==> src/rtl/sum_buf_pkg.sv <==
// ============================================================================
// Module  : sum_buf_pkg
// Purpose : Shared defaults and helpers for the sum result buffer.
//           SUM_W     - result data width (matches the upstream adder)
//           SUM_DEPTH - FIFO entries (power of two, >= 2)
//           SUM_CNT_W - saturating drop-counter width (1..32)
//           sat_inc() - increment that holds at the all-ones value of a width
// Revision: 1.0 - initial release
// ============================================================================
`default_nettype none

package sum_buf_pkg;

  localparam int SUM_W     = 8;
  localparam int SUM_DEPTH = 4;
  localparam int SUM_CNT_W = 8;

  // Returns value+1, or value unchanged when it already equals the all-ones
  // pattern of 'width' bits. Widths above 32 are not supported.
  function automatic logic [31:0] sat_inc(input logic [31:0] value,
                                          input int unsigned width);
    logic [31:0] all_ones;
    all_ones = (width >= 32) ? 32'hFFFF_FFFF : ((32'd1 << width) - 32'd1);
    return (value == all_ones) ? value : (value + 32'd1);
  endfunction

endpackage

`default_nettype wire

==> src/rtl/sum_buf_mem.sv <==
// ============================================================================
// Module  : sum_buf_mem
// Purpose : DEPTH x W register array, one synchronous write port and one
//           combinational read port. Storage is intentionally not reset.
// Ports   : clk   - rising-edge clock
//           we    - write enable
//           waddr - write address
//           wdata - write data
//           raddr - read address
//           rdata - read data (combinational from the array)
// Revision: 1.0 - initial release
// ============================================================================
`default_nettype none

module sum_buf_mem
  import sum_buf_pkg::*;
#(
  parameter int W     = SUM_W,
  parameter int DEPTH = SUM_DEPTH,
  parameter int AW    = $clog2(DEPTH)
) (
  input  logic          clk,
  input  logic          we,
  input  logic [AW-1:0] waddr,
  input  logic [W-1:0]  wdata,
  input  logic [AW-1:0] raddr,
  output logic [W-1:0]  rdata
);

  logic [W-1:0] mem_q [DEPTH];

  always_ff @(posedge clk) begin
    if (we) begin
      mem_q[waddr] <= wdata;
    end
  end

  assign rdata = mem_q[raddr];

endmodule

`default_nettype wire

==> src/rtl/sum_result_buffer.sv <==
// ============================================================================
// Module  : sum_result_buffer
// Purpose : Captures one-cycle (valid, data) result pulses from the adder into
//           a first-word-fall-through FIFO and presents them over valid/ready.
//           The producer cannot be stalled, so pulses arriving while full (and
//           not freed by a same-cycle pop) are dropped, counted and flagged.
// Ports   : clk       - rising-edge clock
//           rst_n     - synchronous active-low reset
//           in_valid  - result pulse from the adder
//           in_data   - result data from the adder
//           out_valid - head entry available
//           out_ready - consumer accepts the head entry this cycle
//           out_data  - head entry data (don't-care while out_valid == 0)
//           count     - number of entries held
//           full      - count == DEPTH
//           empty     - count == 0
//           drop_cnt  - saturating count of dropped results
//           overflow  - sticky flag, set by the first drop
// Revision: 1.0 - initial release
// ============================================================================
`default_nettype none

module sum_result_buffer
  import sum_buf_pkg::*;
#(
  parameter int W     = SUM_W,
  parameter int DEPTH = SUM_DEPTH,
  parameter int CNT_W = SUM_CNT_W
) (
  input  logic                       clk,
  input  logic                       rst_n,
  input  logic                       in_valid,
  input  logic [W-1:0]               in_data,
  output logic                       out_valid,
  input  logic                       out_ready,
  output logic [W-1:0]               out_data,
  output logic [$clog2(DEPTH+1)-1:0] count,
  output logic                       full,
  output logic                       empty,
  output logic [CNT_W-1:0]           drop_cnt,
  output logic                       overflow
);

  localparam int PW = $clog2(DEPTH);
  localparam int CW = $clog2(DEPTH+1);

  logic [PW-1:0]    wr_ptr_q, wr_ptr_d;
  logic [PW-1:0]    rd_ptr_q, rd_ptr_d;
  logic [CW-1:0]    count_q, count_d;
  logic [CNT_W-1:0] drop_cnt_q, drop_cnt_d;
  logic             overflow_q, overflow_d;

  logic w_full;
  logic w_empty;
  logic w_pop;
  logic w_push;
  logic w_drop;

  assign w_full  = (count_q == CW'(DEPTH));
  assign w_empty = (count_q == '0);

  // A pop in the same cycle frees the slot the incoming pulse needs, so a
  // full buffer still accepts a result when the consumer is draining.
  assign w_pop  = !w_empty && out_ready;
  assign w_push = in_valid && (!w_full || w_pop);
  assign w_drop = in_valid && w_full && !w_pop;

  sum_buf_mem #(
    .W     (W),
    .DEPTH (DEPTH),
    .AW    (PW)
  ) u_mem (
    .clk   (clk),
    .we    (w_push),
    .waddr (wr_ptr_q),
    .wdata (in_data),
    .raddr (rd_ptr_q),
    .rdata (out_data)
  );

  always_comb begin
    wr_ptr_d   = wr_ptr_q;
    rd_ptr_d   = rd_ptr_q;
    count_d    = count_q;
    drop_cnt_d = drop_cnt_q;
    overflow_d = overflow_q;

    // DEPTH is a power of two, so natural pointer overflow wraps modulo DEPTH.
    if (w_push) begin
      wr_ptr_d = wr_ptr_q + PW'(1);
    end
    if (w_pop) begin
      rd_ptr_d = rd_ptr_q + PW'(1);
    end

    case ({w_push, w_pop})
      2'b10:   count_d = count_q + CW'(1);
      2'b01:   count_d = count_q - CW'(1);
      default: count_d = count_q;
    endcase

    if (w_drop) begin
      drop_cnt_d = CNT_W'(sat_inc(32'(drop_cnt_q), CNT_W));
      overflow_d = 1'b1;
    end
  end

  always_ff @(posedge clk) begin
    if (!rst_n) begin
      wr_ptr_q   <= '0;
      rd_ptr_q   <= '0;
      count_q    <= '0;
      drop_cnt_q <= '0;
      overflow_q <= 1'b0;
    end else begin
      wr_ptr_q   <= wr_ptr_d;
      rd_ptr_q   <= rd_ptr_d;
      count_q    <= count_d;
      drop_cnt_q <= drop_cnt_d;
      overflow_q <= overflow_d;
    end
  end

  assign out_valid = !w_empty;
  assign count     = count_q;
  assign full      = w_full;
  assign empty     = w_empty;
  assign drop_cnt  = drop_cnt_q;
  assign overflow  = overflow_q;

endmodule

`default_nettype wire

==> config.mk <==
export PLATFORM = asap7
export DESIGN_NAME = sum_result_buffer
export DESIGN_NICKNAME = d
export VERILOG_FILES = /design/src/rtl/sum_buf_pkg.sv /design/src/rtl/sum_buf_mem.sv /design/src/rtl/sum_result_buffer.sv
export SDC_FILE = /design/constraint.sdc
export NUM_CORES = 1
export LEC_CHECK = 0
export BUFFER_PORTS_ARGS = -buffer_cell BUFx4_ASAP7_75t_R
export CORE_MARGIN = 1
export CORE_UTILIZATION = 58
export CORNER = TC
export CTS_CLUSTER_DIAMETER = 15
export DETAILED_ROUTE_END_ITERATION = 7
export GPL_ROUTABILITY_DRIVEN = 1
export PLACE_DENSITY = 0.81
export REMOVE_ABC_BUFFERS = 1
export SETUP_SLACK_MARGIN = 2.0
export SYNTH_ARGS = -nofsm -noshare
export SYNTH_HDL_FRONTEND = slang
export SYNTH_SLANG_ARGS = --single-unit
==> constraint.sdc <==
# times in ps, capacitances in fF
create_clock -name clk -period 242 [get_ports clk]
set_input_delay 0 -clock clk [delete_from_list [all_inputs] [get_ports clk]]
set_output_delay 0 -clock clk [all_outputs]
set_load 0.5 [all_outputs]
==> metrics, run 1 <==
status=finished with violations; failing checks=negative setup slack; R2R setup slack=5 ps; FF-to-FF Start=count[0]; sequential cell fraction of total power=53.2%; clock buffer depth=2; TritonCTS buffer count=5; CP cell instances=BUFx10 -> NAND2x1 -> OA211x2 -> AO21x1 -> BUFx4; Setup TNS=-114.0 ps; Overflow after GRT=0; Mapped Cells=302; Routed WL per cell=1.691 um; CTS HTree Levels=2; RSZ-0062 raised after global routing=yes; Peak Freq=3842 MHz; Detail Route Antenna Nets=0; placed inst area=41.04 um2; Post-Syn Area per Cell=0.1195 um2; Slew Limit Fails=0; wirelength, routed=717 um; M4 Wirelength=58 um; hold depth=3; HPWL Detailed=460.6 um; share of layout cells above drive strength 1=34.78%; Top Ports=35; Max-cap violations=0; Vias/cell=6.733; Tcrit/Tclk final=107.6%; HP Start=rst_n; Worst Path Required=242 ps; Final nets=379; Worst Setup Start Kind=flip-flop; Port Buffer Count=34; Leak=42.75 nW; CTS root buf=BUFx2; row cnt=28; die height=9.889 um; DRC=0; hold path endpoint=wr_ptr_q[0]; Worst slew margin=71.79%; RR Endpoint=u_mem.mem_q[0][6]; pwr dens=14580 mW/mm2; Synth Warn #=1; Critical Path AT=260 ps; FF+latch count, synth=50; Gate power share=24.1%; CP Capture Type=output port; fraction of power consumed by the clock network=22.7%; vias in the first global route=2530; most frequent cells in the layout=DFFHQNx1 (50), INVx1 (48), AO21x1 (48), BUFx4 (33), BUFx2 (27); CTS sink count=50; NetSw=0.0001674 W; CORE AREA=59.19 um2; Worst path slowest cell=DFFHQNx1; Seq/Total Area, Yosys=40.39%; min setup slack post-route=-18.28 ps; Unique masters post-synth=28; GPL Wtd Cong=0.5249; wl on M2=274 um; DR WL M3=369 um; VDD IR max=3824 uV; P_int=0.0004774 W; clock latency on the worst-skew pair=58 ps; Worst Skew=5.418 ps; first-pass GRT wire length=1143 um; DR pass1 iterations=4; via count=2855; Fin. Hold Viols=0; Slew @ Worst Pin=90.27 ps; DIE AREA=97.79 um2; Worst-path clk slew=45 ps; minimum clock period=260.3 ps; # diodes=0; Worst Reg-to-Reg Cells=6; Crit Path Category=reg -> out; CP peak stage delay=61 ps; Tot GR Track Use=8.919%; CTS tree=done; Netlist Area Pre-Place=36.10 um2; worst hold-check path type=in -> reg; final setup violating endpoints=8; switching share of total power=25.96%; Final Cell Area=44.22 um2; largest net degree at the start of global routing=33; drt initial violations=41; P&R area growth vs syn=22.50%; Die Width=9.889 um; Crit Path Max Fanout=32; Initial Utilization=60.98%; commonest non-fill, non-tap cell in the layout=DFFHQNx1
how the worst max path moves through the flow:
stage,endpoint,cells past startpoint
after global placement,drop_cnt[6],4
after detailed placement,drop_cnt[6],4
final,out_data[6],5
after CTS,out_data[6],5
after floorplan,u_mem.mem_q[3][0],4
after global routing,out_data[1],5
registers in the layout, summed over array words and instances, names as in the netlist, named ones only:
register,count
u_mem.mem_q,32
drop_cnt,8
wr_ptr_q,2
count,3
overflow,1
rd_ptr_q,2
synth_stat cells:
library cell | instances | area (um2)
OR4x1 | 13 | 1.327
INVx3 | 1 | 0.07290
XNOR2x2 | 1 | 0.1604
INVx1 | 49 | 2.143
AOI21x1 | 3 | 0.3499
OR2x2 | 2 | 0.1750
OA21x2 | 11 | 1.123
OA211x2 | 12 | 1.400
BUFx2 | 13 | 0.9477
AND5x1 | 3 | 0.3499
AND2x2 | 4 | 0.3499
NAND2x1 | 12 | 1.050
OR5x1 | 2 | 0.2333
XOR2x2 | 1 | 0.1604
BUFx6f | 5 | 0.7290
OAI21x1 | 4 | 0.4666
BUFx3 | 3 | 0.2624
AO21x1 | 48 | 4.199
AND3x1 | 26 | 2.274
INVx4 | 1 | 0.08748
OR4x2 | 1 | 0.1166
AND3x2 | 1 | 0.1021
INVx6 | 1 | 0.1166
OR3x1 | 10 | 0.8748
DFFHQNx1 | 50 | 14.58
AND4x1 | 10 | 1.021
NOR2x1 | 13 | 1.137
NAND2x2 | 2 | 0.2916
layer usage:
layer	vias to the layer above	part of all wire (%)	GRT usage [%]
M7	-	0	0
M6	0	0	0
M5	0	2.1	2.153
M4	22	8.1	2.480
M3	152	51	18.67
M2	1525	38	19.86
M1	1156	-	-
power groups by stage:
| stage | combinational [W] | sequential [W] | clock, W |
|---|---|---|---|
| floorplan | 0.000102 | 0.000356 | 0 |
| global placement | 0.000143 | 0.000354 | 0 |
| detailed placement | 0.000145 | 0.000355 | 0 |
| CTS | 0.000153 | 0.000342 | 0.000147 |
| global route | 0.000163 | 0.000345 | 0.000153 |
| finish | 0.000155 | 0.000343 | 0.000147 |
cell type report:
cell class | count | area [um2]
Clock buffer | 7 | 0.8748
Timing Repair Buffer | 78 | 7.261
Inverter | 52 | 2.435
Clock inverter | 1 | 0.07290
Tap cell | 56 | 1.633
Sequential cell | 50 | 14.58
Fill cell | 317 | 14.97
Multi-Input combinational cell | 180 | 17.36
kinds of logic (layout without fill, tap and decap cells):
family | after synthesis | in the layout | share of synthesized area [%]
simple gates | 99 | 100 | 25.77
compound gates | 78 | 78 | 20.88
buf+inv | 73 | 138 | 12.08
flops | 50 | 50 | 40.39
xor+xnor | 2 | 2 | 0.8885
stage by stage:
stage	utilization [%]	instances	hold slack (ps)	power, W	worst slack (ps)
after floorplan	-	281	1.852	0.0004581	-52.58
after global placement	69.34	390	42.02	0.0004973	7.545
after detailed placement	69.34	390	41.82	0.0004996	4.840
after CTS	73.77	419	0.7765	0.0006425	-10.91
after global routing	74.70	424	0.5991	0.0006615	-22.18
final	74.70	424	3.324	0.0006448	-18.28
worst max-delay path, delay by kind of cell (launching register included):
kind | cells | cell delay (ps)
flip-flops | 1 | 61
AO/OA/AOI/OAI | 2 | 59
buffers and inverters | 2 | 57
AND/OR/NAND/NOR | 1 | 12
timing repair:
item                       CTS  global route
gates resized for setup      2             4
hold endpoints to repair    50             0
setup buffers                2             3
setup endpoints to repair   10            27
gates cloned                 0             2
hold buffers                20             0
pin swaps                    0             8
Note: power is estimated with default switching activity, not from simulation.
==> run 2: changes to the inputs <==
Settings changed: BUFFER_PORTS_ARGS -buffer_cell BUFx4_ASAP7_75t_R to -buffer_cell BUFx2_ASAP7_75t_R.
==> run 2 against run 1 <==
  * Largest cell class unchanged
  * The flow still finishes with violations (negative setup slack)
  * Setup slack better by 9.6 ps
  * Sequential power is essentially flat
  * Combinational power down 5%
  * Largest power group unchanged
  * Power up 5.2%
  * Clock skew increased by 0.40 ps
  * Via count up 0.35%
==> metrics, run 2 (same netlist as run 1, synthesis figures left out) <==
status=finished with violations (unchanged); failing checks=negative setup slack (unchanged); min setup slack post-route=-8.680 ps (was -18.28 ps); via count=2865 (was 2855); Slew @ Worst Pin=85.67 ps (was 90.27 ps); Crit Path Max Fanout=32 (unchanged); HPWL Detailed=459.3 um (was 460.6 um); fillcell total=310 (was 317); P&R area growth vs syn=21.81% (was 22.50%); CP cell instances=BUFx10 -> NAND2x1 -> OA211x2 -> AO21x1 -> BUFx2 (was BUFx10 -> NAND2x1 -> OA211x2 -> AO21x1 -> BUFx4); Overflow after GRT=0 (unchanged); DR pass1 iterations=4 (unchanged); Worst path top cell family by delay=flip-flops (unchanged); CP peak stage delay=63 ps (was 61 ps); Tot GR Track Use=8.730% (was 8.919%); Die Width=9.889 um (unchanged); most frequent cells in the layout=BUFx2 (63), DFFHQNx1 (50), INVx1 (48), AO21x1 (48), AND3x1 (26) (was DFFHQNx1 (50), INVx1 (48), AO21x1 (48), BUFx4 (33), BUFx2 (27)); Buf/Inv on CP=2 (unchanged); Worst path slowest cell=DFFHQNx1 (unchanged); final setup violating endpoints=8 (unchanged); wirelength, routed=693 um (was 717 um); Worst slew margin=73.23% (was 71.79%); Fin. Hold Viols=0 (unchanged); CORE AREA=59.19 um2 (unchanged); Final nets=385 (was 379); CTS HTree Levels=2 (unchanged); Crit Path Category=reg -> out (unchanged); Initial Utilization=60.98% (unchanged); Vias/cell=6.663 (was 6.733); minimum clock period=250.7 ps (was 260.3 ps); Worst Path Required=242 ps (about the same); CTS tree=done (unchanged); CTS root buf=BUFx2 (unchanged); max reg flops=32 (unchanged); Worst Setup Start Kind=flip-flop (unchanged); share of layout cells above drive strength 1=35.83% (was 34.78%); core occupancy in the finished layout=74.29% (was 74.70%); Top Ports=35 (unchanged); DR WL M3=356 um (was 369 um); clock buffer depth=2 (unchanged); RSZ-0062 raised after global routing=yes (unchanged); FF/Latch Area=14.58 um2 (unchanged); Worst-path clk slew=47 ps (was 45 ps); worst hold-check path type=in -> reg (unchanged); Tcrit/Tclk final=103.6% (was 107.6%); first-pass GRT wire length=1134 um (was 1143 um); Port Buffer Count=34 (unchanged); GPL Wtd Cong=0.5446 (was 0.5249); TritonCTS buffer count=5 (unchanged); die height=9.889 um (unchanged); DRC=0 (unchanged); Largest Register=u_mem.mem_q (unchanged); Multi-input gate area=17.19 um2 (was 17.36 um2); drt initial violations=47 (was 41); Routed WL per cell=1.612 um (was 1.691 um); Detail Route Antenna Nets=0 (unchanged); Leak=41.79 nW (was 42.75 nW); Hold Slack=1.185 ps (was 3.324 ps); M4 Wirelength=78 um (was 58 um); row cnt=28 (unchanged); largest net degree at the start of global routing=33 (unchanged); Slew Limit Fails=0 (unchanged); pwr dens=15430 mW/mm2 (was 14580 mW/mm2); wl on M2=243 um (was 274 um); VDD IR max=5706 uV (was 3824 uV); DIE AREA=97.79 um2 (unchanged); vias in the first global route=2620 (was 2530); CTS sink count=50 (unchanged); Worst Skew=5.820 ps (was 5.418 ps); Peak Freq=3989 MHz (was 3842 MHz); # diodes=0 (unchanged); commonest non-fill, non-tap cell in the layout=BUFx2 (was DFFHQNx1); clock latency on the worst-skew pair=58 ps (about the same); Max-cap violations=0 (unchanged); Critical Path AT=251 ps (was 260 ps); CP Capture Type=output port (unchanged)
[run 2: cell count changes in the layout (fill, tap and decap cells not counted), sizes merged]
cell | before | now
BUF | 85 | 92
OR5 | 3 | 2
[run 2: path summary, 6_finish.rpt]
check	end	start	slack, ps	cells past startpoint
max	out_data[6]	flip-flop	-9	5
min	u_mem.mem_q[3][6]	in_data[6]	1	4
max reg2reg	u_mem.mem_q[2][1]	count[0]	2	5
min reg2reg	u_mem.mem_q[0][7]	u_mem.mem_q[0][7]	64	2
[run 2: layer usage]
metal,global-route usage (%),share of wire (%),vias to the layer above
M2,18.89,35,1480
M1,-,-,1164
M6,0,0,0
M4,3.100,11,18
M3,18.29,51,203
M7,0,0,-
M5,2.024,2.0,0
[run 2: timing repair]
item	4_1_cts	5_1_grt
hold endpoints to repair	50	4
cloned	0	1
pin swaps	1	3
resized for setup	3	3
setup buffers	1	5
endpoints found under the setup margin	9	39
hold buffers	21	4
[run 2: power breakdown]
group / switching [W] / total [W] / internal [W]
Combinational: 0.0000649 / 0.000148 / 0.0000830
Clock: 0.0000827 / 0.000187 / 0.000105
Sequential: 0.0000238 / 0.000343 / 0.000319
Total: 0.000171 / 0.000678 / 0.000507
[run 2: layout make-up]
class                   instances  area share [%]
repair buffers                 85           15.52
clock inverters                 1          0.1658
inverters                      52           5.537
flip-flops and latches         50           33.16
well taps                      56           3.714
clock buffers                   7           2.818
multi-input cells             179           39.09
[run 2: tightest hold or removal path, cell delays in order]
cell,delay [ps]
BUFx2,13
BUFx2,17
OR4x1,15
OA21x2,17
[run 2: stage by stage]
| stage | std cells | area (um2) | setup TNS [ps] | total power (W) | setup WS [ps] |
|---|---|---|---|---|---|
| 2_1_floorplan | 281 | 34.16 | -1476 | 0.0004581 | -52.58 |
| 3_3_place_gp | 390 | 40.11 | 0 | 0.0004896 | 8.269 |
| 6_report | 430 | 43.97 | -48.30 | 0.0006783 | -8.680 |
| 4_1_cts | 420 | 43.13 | -37.12 | 0.0006756 | -5.447 |
| 3_5_place_dp | 390 | 40.11 | 0 | 0.0004920 | 6.587 |
| 5_1_grt | 430 | 43.97 | -148.9 | 0.0006953 | -19.01 |
==> run 3: changes to the inputs <==
Settings changed: CORE_UTILIZATION 58 to 50, PLACE_DENSITY 0.81 to 0.72.
==> run 3 against run 2 <==
  * The flow still finishes with violations (negative setup slack)
  * Combinational power about the same
  * Routed wire length up 0.87%
  * Worst hold slack better by 0.71 ps
  * Register-to-register slack about the same
  * Count of clock-buffer cells in the layout unchanged
  * Critical path depth unchanged
  * Global-route usage down 0.76 points
  * Final cell count up 0.47%
  * Critical path type unchanged
==> metrics, run 3 (same netlist as run 1, synthesis figures left out) <==
minimum clock period=248.2 ps (was 250.7 ps); DR WL M3=333 um (was 356 um); RSZ-0062 raised after global routing=yes (unchanged); HPWL Detailed=453.6 um (was 459.3 um); most frequent cells in the layout=BUFx2 (61), DFFHQNx1 (50), INVx1 (48), AO21x1 (48), AND3x1 (26) (was BUFx2 (63), DFFHQNx1 (50), INVx1 (48), AO21x1 (48), AND3x1 (26)); fillcell total=385 (was 310); Largest Register=u_mem.mem_q (unchanged); Buf/Inv on CP=2 (unchanged); Peak Freq=4029 MHz (was 3989 MHz); Final Cell Area=43.19 um2 (was 43.97 um2); P&R area growth vs syn=19.63% (was 21.81%); Routed WL per cell=1.618 um (was 1.612 um); Worst slew margin=72.38% (was 73.23%); failing checks=negative setup slack (unchanged); CTS HTree Levels=2 (unchanged); vias in the first global route=2546 (was 2620); sequential cell fraction of total power=57.4% (was 50.6%); pwr dens=13810 mW/mm2 (was 15430 mW/mm2); wirelength, routed=699 um (was 693 um); CP cell instances=BUFx10 -> NAND2x1 -> OA211x2 -> AO21x1 -> BUFx2 (unchanged); Slew @ Worst Pin=88.39 ps (was 85.67 ps); CTS root buf=BUFx2 (unchanged); Worst path top cell family by delay=flip-flops (unchanged); Tot GR Track Use=7.970% (was 8.730%); max reg flops=32 (unchanged); NetSw=0.0001626 W (was 0.0001714 W); first-pass GRT wire length=1154 um (was 1134 um); # diodes=0 (unchanged); DRC=0 (unchanged); Max-cap violations=0 (unchanged); Port Buffer Count=34 (unchanged); CTS sink count=50 (unchanged); Placement Setup Slack=6.578 ps (was 6.587 ps); Slew Limit Fails=0 (unchanged); P_int=0.0004337 W (was 0.0005069 W); Crit Path Max Fanout=32 (unchanged); Gate power share=24.8% (was 21.8%); share of layout cells above drive strength 1=35.14% (was 35.83%); Worst Setup Start Kind=flip-flop (unchanged); DIE AREA=110.2 um2 (was 97.79 um2); Setup TNS=-24.21 ps (was -48.30 ps); fraction of power consumed by the clock network=17.9% (was 27.6%); via count=2799 (was 2865); hold depth=4 (unchanged); worst hold-check path type=in -> reg (unchanged); Crit Path Category=reg -> out (unchanged); hold path endpoint=u_mem.mem_q[3][5] (was u_mem.mem_q[3][6]); Top Ports=35 (unchanged); clock latency on the worst-skew pair=56 ps (was 58 ps); commonest non-fill, non-tap cell in the layout=BUFx2 (unchanged); RR Endpoint=drop_cnt[6] (was u_mem.mem_q[2][1]); Worst Reg-to-Reg Cells=5 (unchanged); M4 Wirelength=75 um (was 78 um); switching share of total power=27.26% (was 25.26%); die height=10.50 um (was 9.889 um); clock buffer depth=2 (unchanged); Overflow after GRT=0 (unchanged); Worst Skew=4.769 ps (was 5.820 ps); Fin. Hold Viols=0 (unchanged); Hold Slack=1.894 ps (was 1.185 ps); Critical Path AT=248 ps (was 251 ps); Worst-path clk slew=45 ps (was 47 ps); Leak=40.26 nW (was 41.79 nW); Finished Layout Cells=432 (was 430); wl on M2=275 um (was 243 um); TritonCTS buffer count=5 (unchanged); CP Capture Type=output port (unchanged); HP Start=in_data[5] (was in_data[6]); Die Width=10.50 um (was 9.889 um); Initial Utilization=51.20% (was 60.98%); largest net degree at the start of global routing=33 (unchanged); CORE AREA=70.51 um2 (was 59.19 um2); final setup violating endpoints=7 (was 8); Final nets=381 (was 385); GPL Wtd Cong=0.5356 (was 0.5446); status=finished with violations (unchanged); drt initial violations=30 (was 47); DR pass1 iterations=3 (was 4); CTS tree=done (unchanged); Worst Path Required=242 ps (about the same); VDD IR max=4013 uV (was 5706 uV); Vias/cell=6.479 (was 6.663); min setup slack post-route=-6.221 ps (was -8.680 ps); CP peak stage delay=61 ps (was 63 ps); placed insts=396 (was 390); Worst path slowest cell=DFFHQNx1 (unchanged); R2R setup slack=3 ps (was 2 ps); FF-to-FF Start=count[0] (unchanged); row cnt=31 (was 28); placed inst area=40.23 um2 (was 40.11 um2); Tcrit/Tclk final=102.6% (was 103.6%); Detail Route Antenna Nets=0 (unchanged)
-- run 3: metal layers --
| layer | global-route usage [%] | up-vias | part of all wire, % |
|---|---|---|---|
| M7 | 0 | - | 0 |
| M6 | 0 | 0 | 0 |
| M5 | 2.027 | 0 | 2.0 |
| M4 | 2.719 | 15 | 11 |
| M3 | 15.15 | 144 | 48 |
| M2 | 18.95 | 1484 | 39 |
| M1 | - | 1156 | - |
-- run 3: worst max-delay path by stage --
stage	from	cells after the start	to	slack, ps
detailed placement	count[0]	4	drop_cnt[6]	7
global placement	count[0]	4	drop_cnt[6]	9
finish	flip-flop	5	out_data[1]	-6
CTS	flip-flop	5	out_data[1]	-4
global route	flip-flop	5	out_data[7]	-17
floorplan	count[0]	4	u_mem.mem_q[3][0]	-53
-- run 3: cell type report --
cell class | count | area [um2] | area share [%]
Clock buffer | 7 | 0.5103 | 1.182
Multi-Input combinational cell | 179 | 17.19 | 39.80
Sequential cell | 50 | 14.58 | 33.76
Tap cell | 62 | 1.808 | 4.186
Timing Repair Buffer | 81 | 6.590 | 15.26
Inverter | 52 | 2.435 | 5.638
Clock inverter | 1 | 0.07290 | 0.1688
-- run 3: power by group through the flow --
stage / Clock (W) / Sequential, W / Combinational [W]
final: 0.000107 / 0.000342 / 0.000148
after global routing: 0.000114 / 0.000344 / 0.000157
after CTS: 0.000107 / 0.000343 / 0.000146
after detailed placement: 0 / 0.000354 / 0.000137
after global placement: 0 / 0.000354 / 0.000136
after floorplan: 0 / 0.000356 / 0.000102
-- run 3: stage by stage --
stage / power [W] / util (%)
2_1_floorplan: 0.0004581 / -
3_3_place_gp: 0.0004898 / 57.05
3_5_place_dp: 0.0004912 / 57.05
4_1_cts: 0.0005957 / 60.75
5_1_grt: 0.0006149 / 61.25
6_report: 0.0005963 / 61.25
-- run 3: worst min-delay path, delay by kind of cell --
family | cells | cell delay [ps]
and+or+nand+nor | 1 | 15
AOI/OAI and AO/OA | 1 | 17
buffers and inverters | 2 | 30
-- run 3: what timing repair did --
item / in CTS / in global routing
hold buffers: 21 / 0
endpoints found under the setup margin: 9 / 30
gates resized for setup: 1 / 4
setup buffers: 5 / 2
hold endpoints to repair: 50 / 0
gates cloned: 0 / 0
pin swaps: 0 / 1
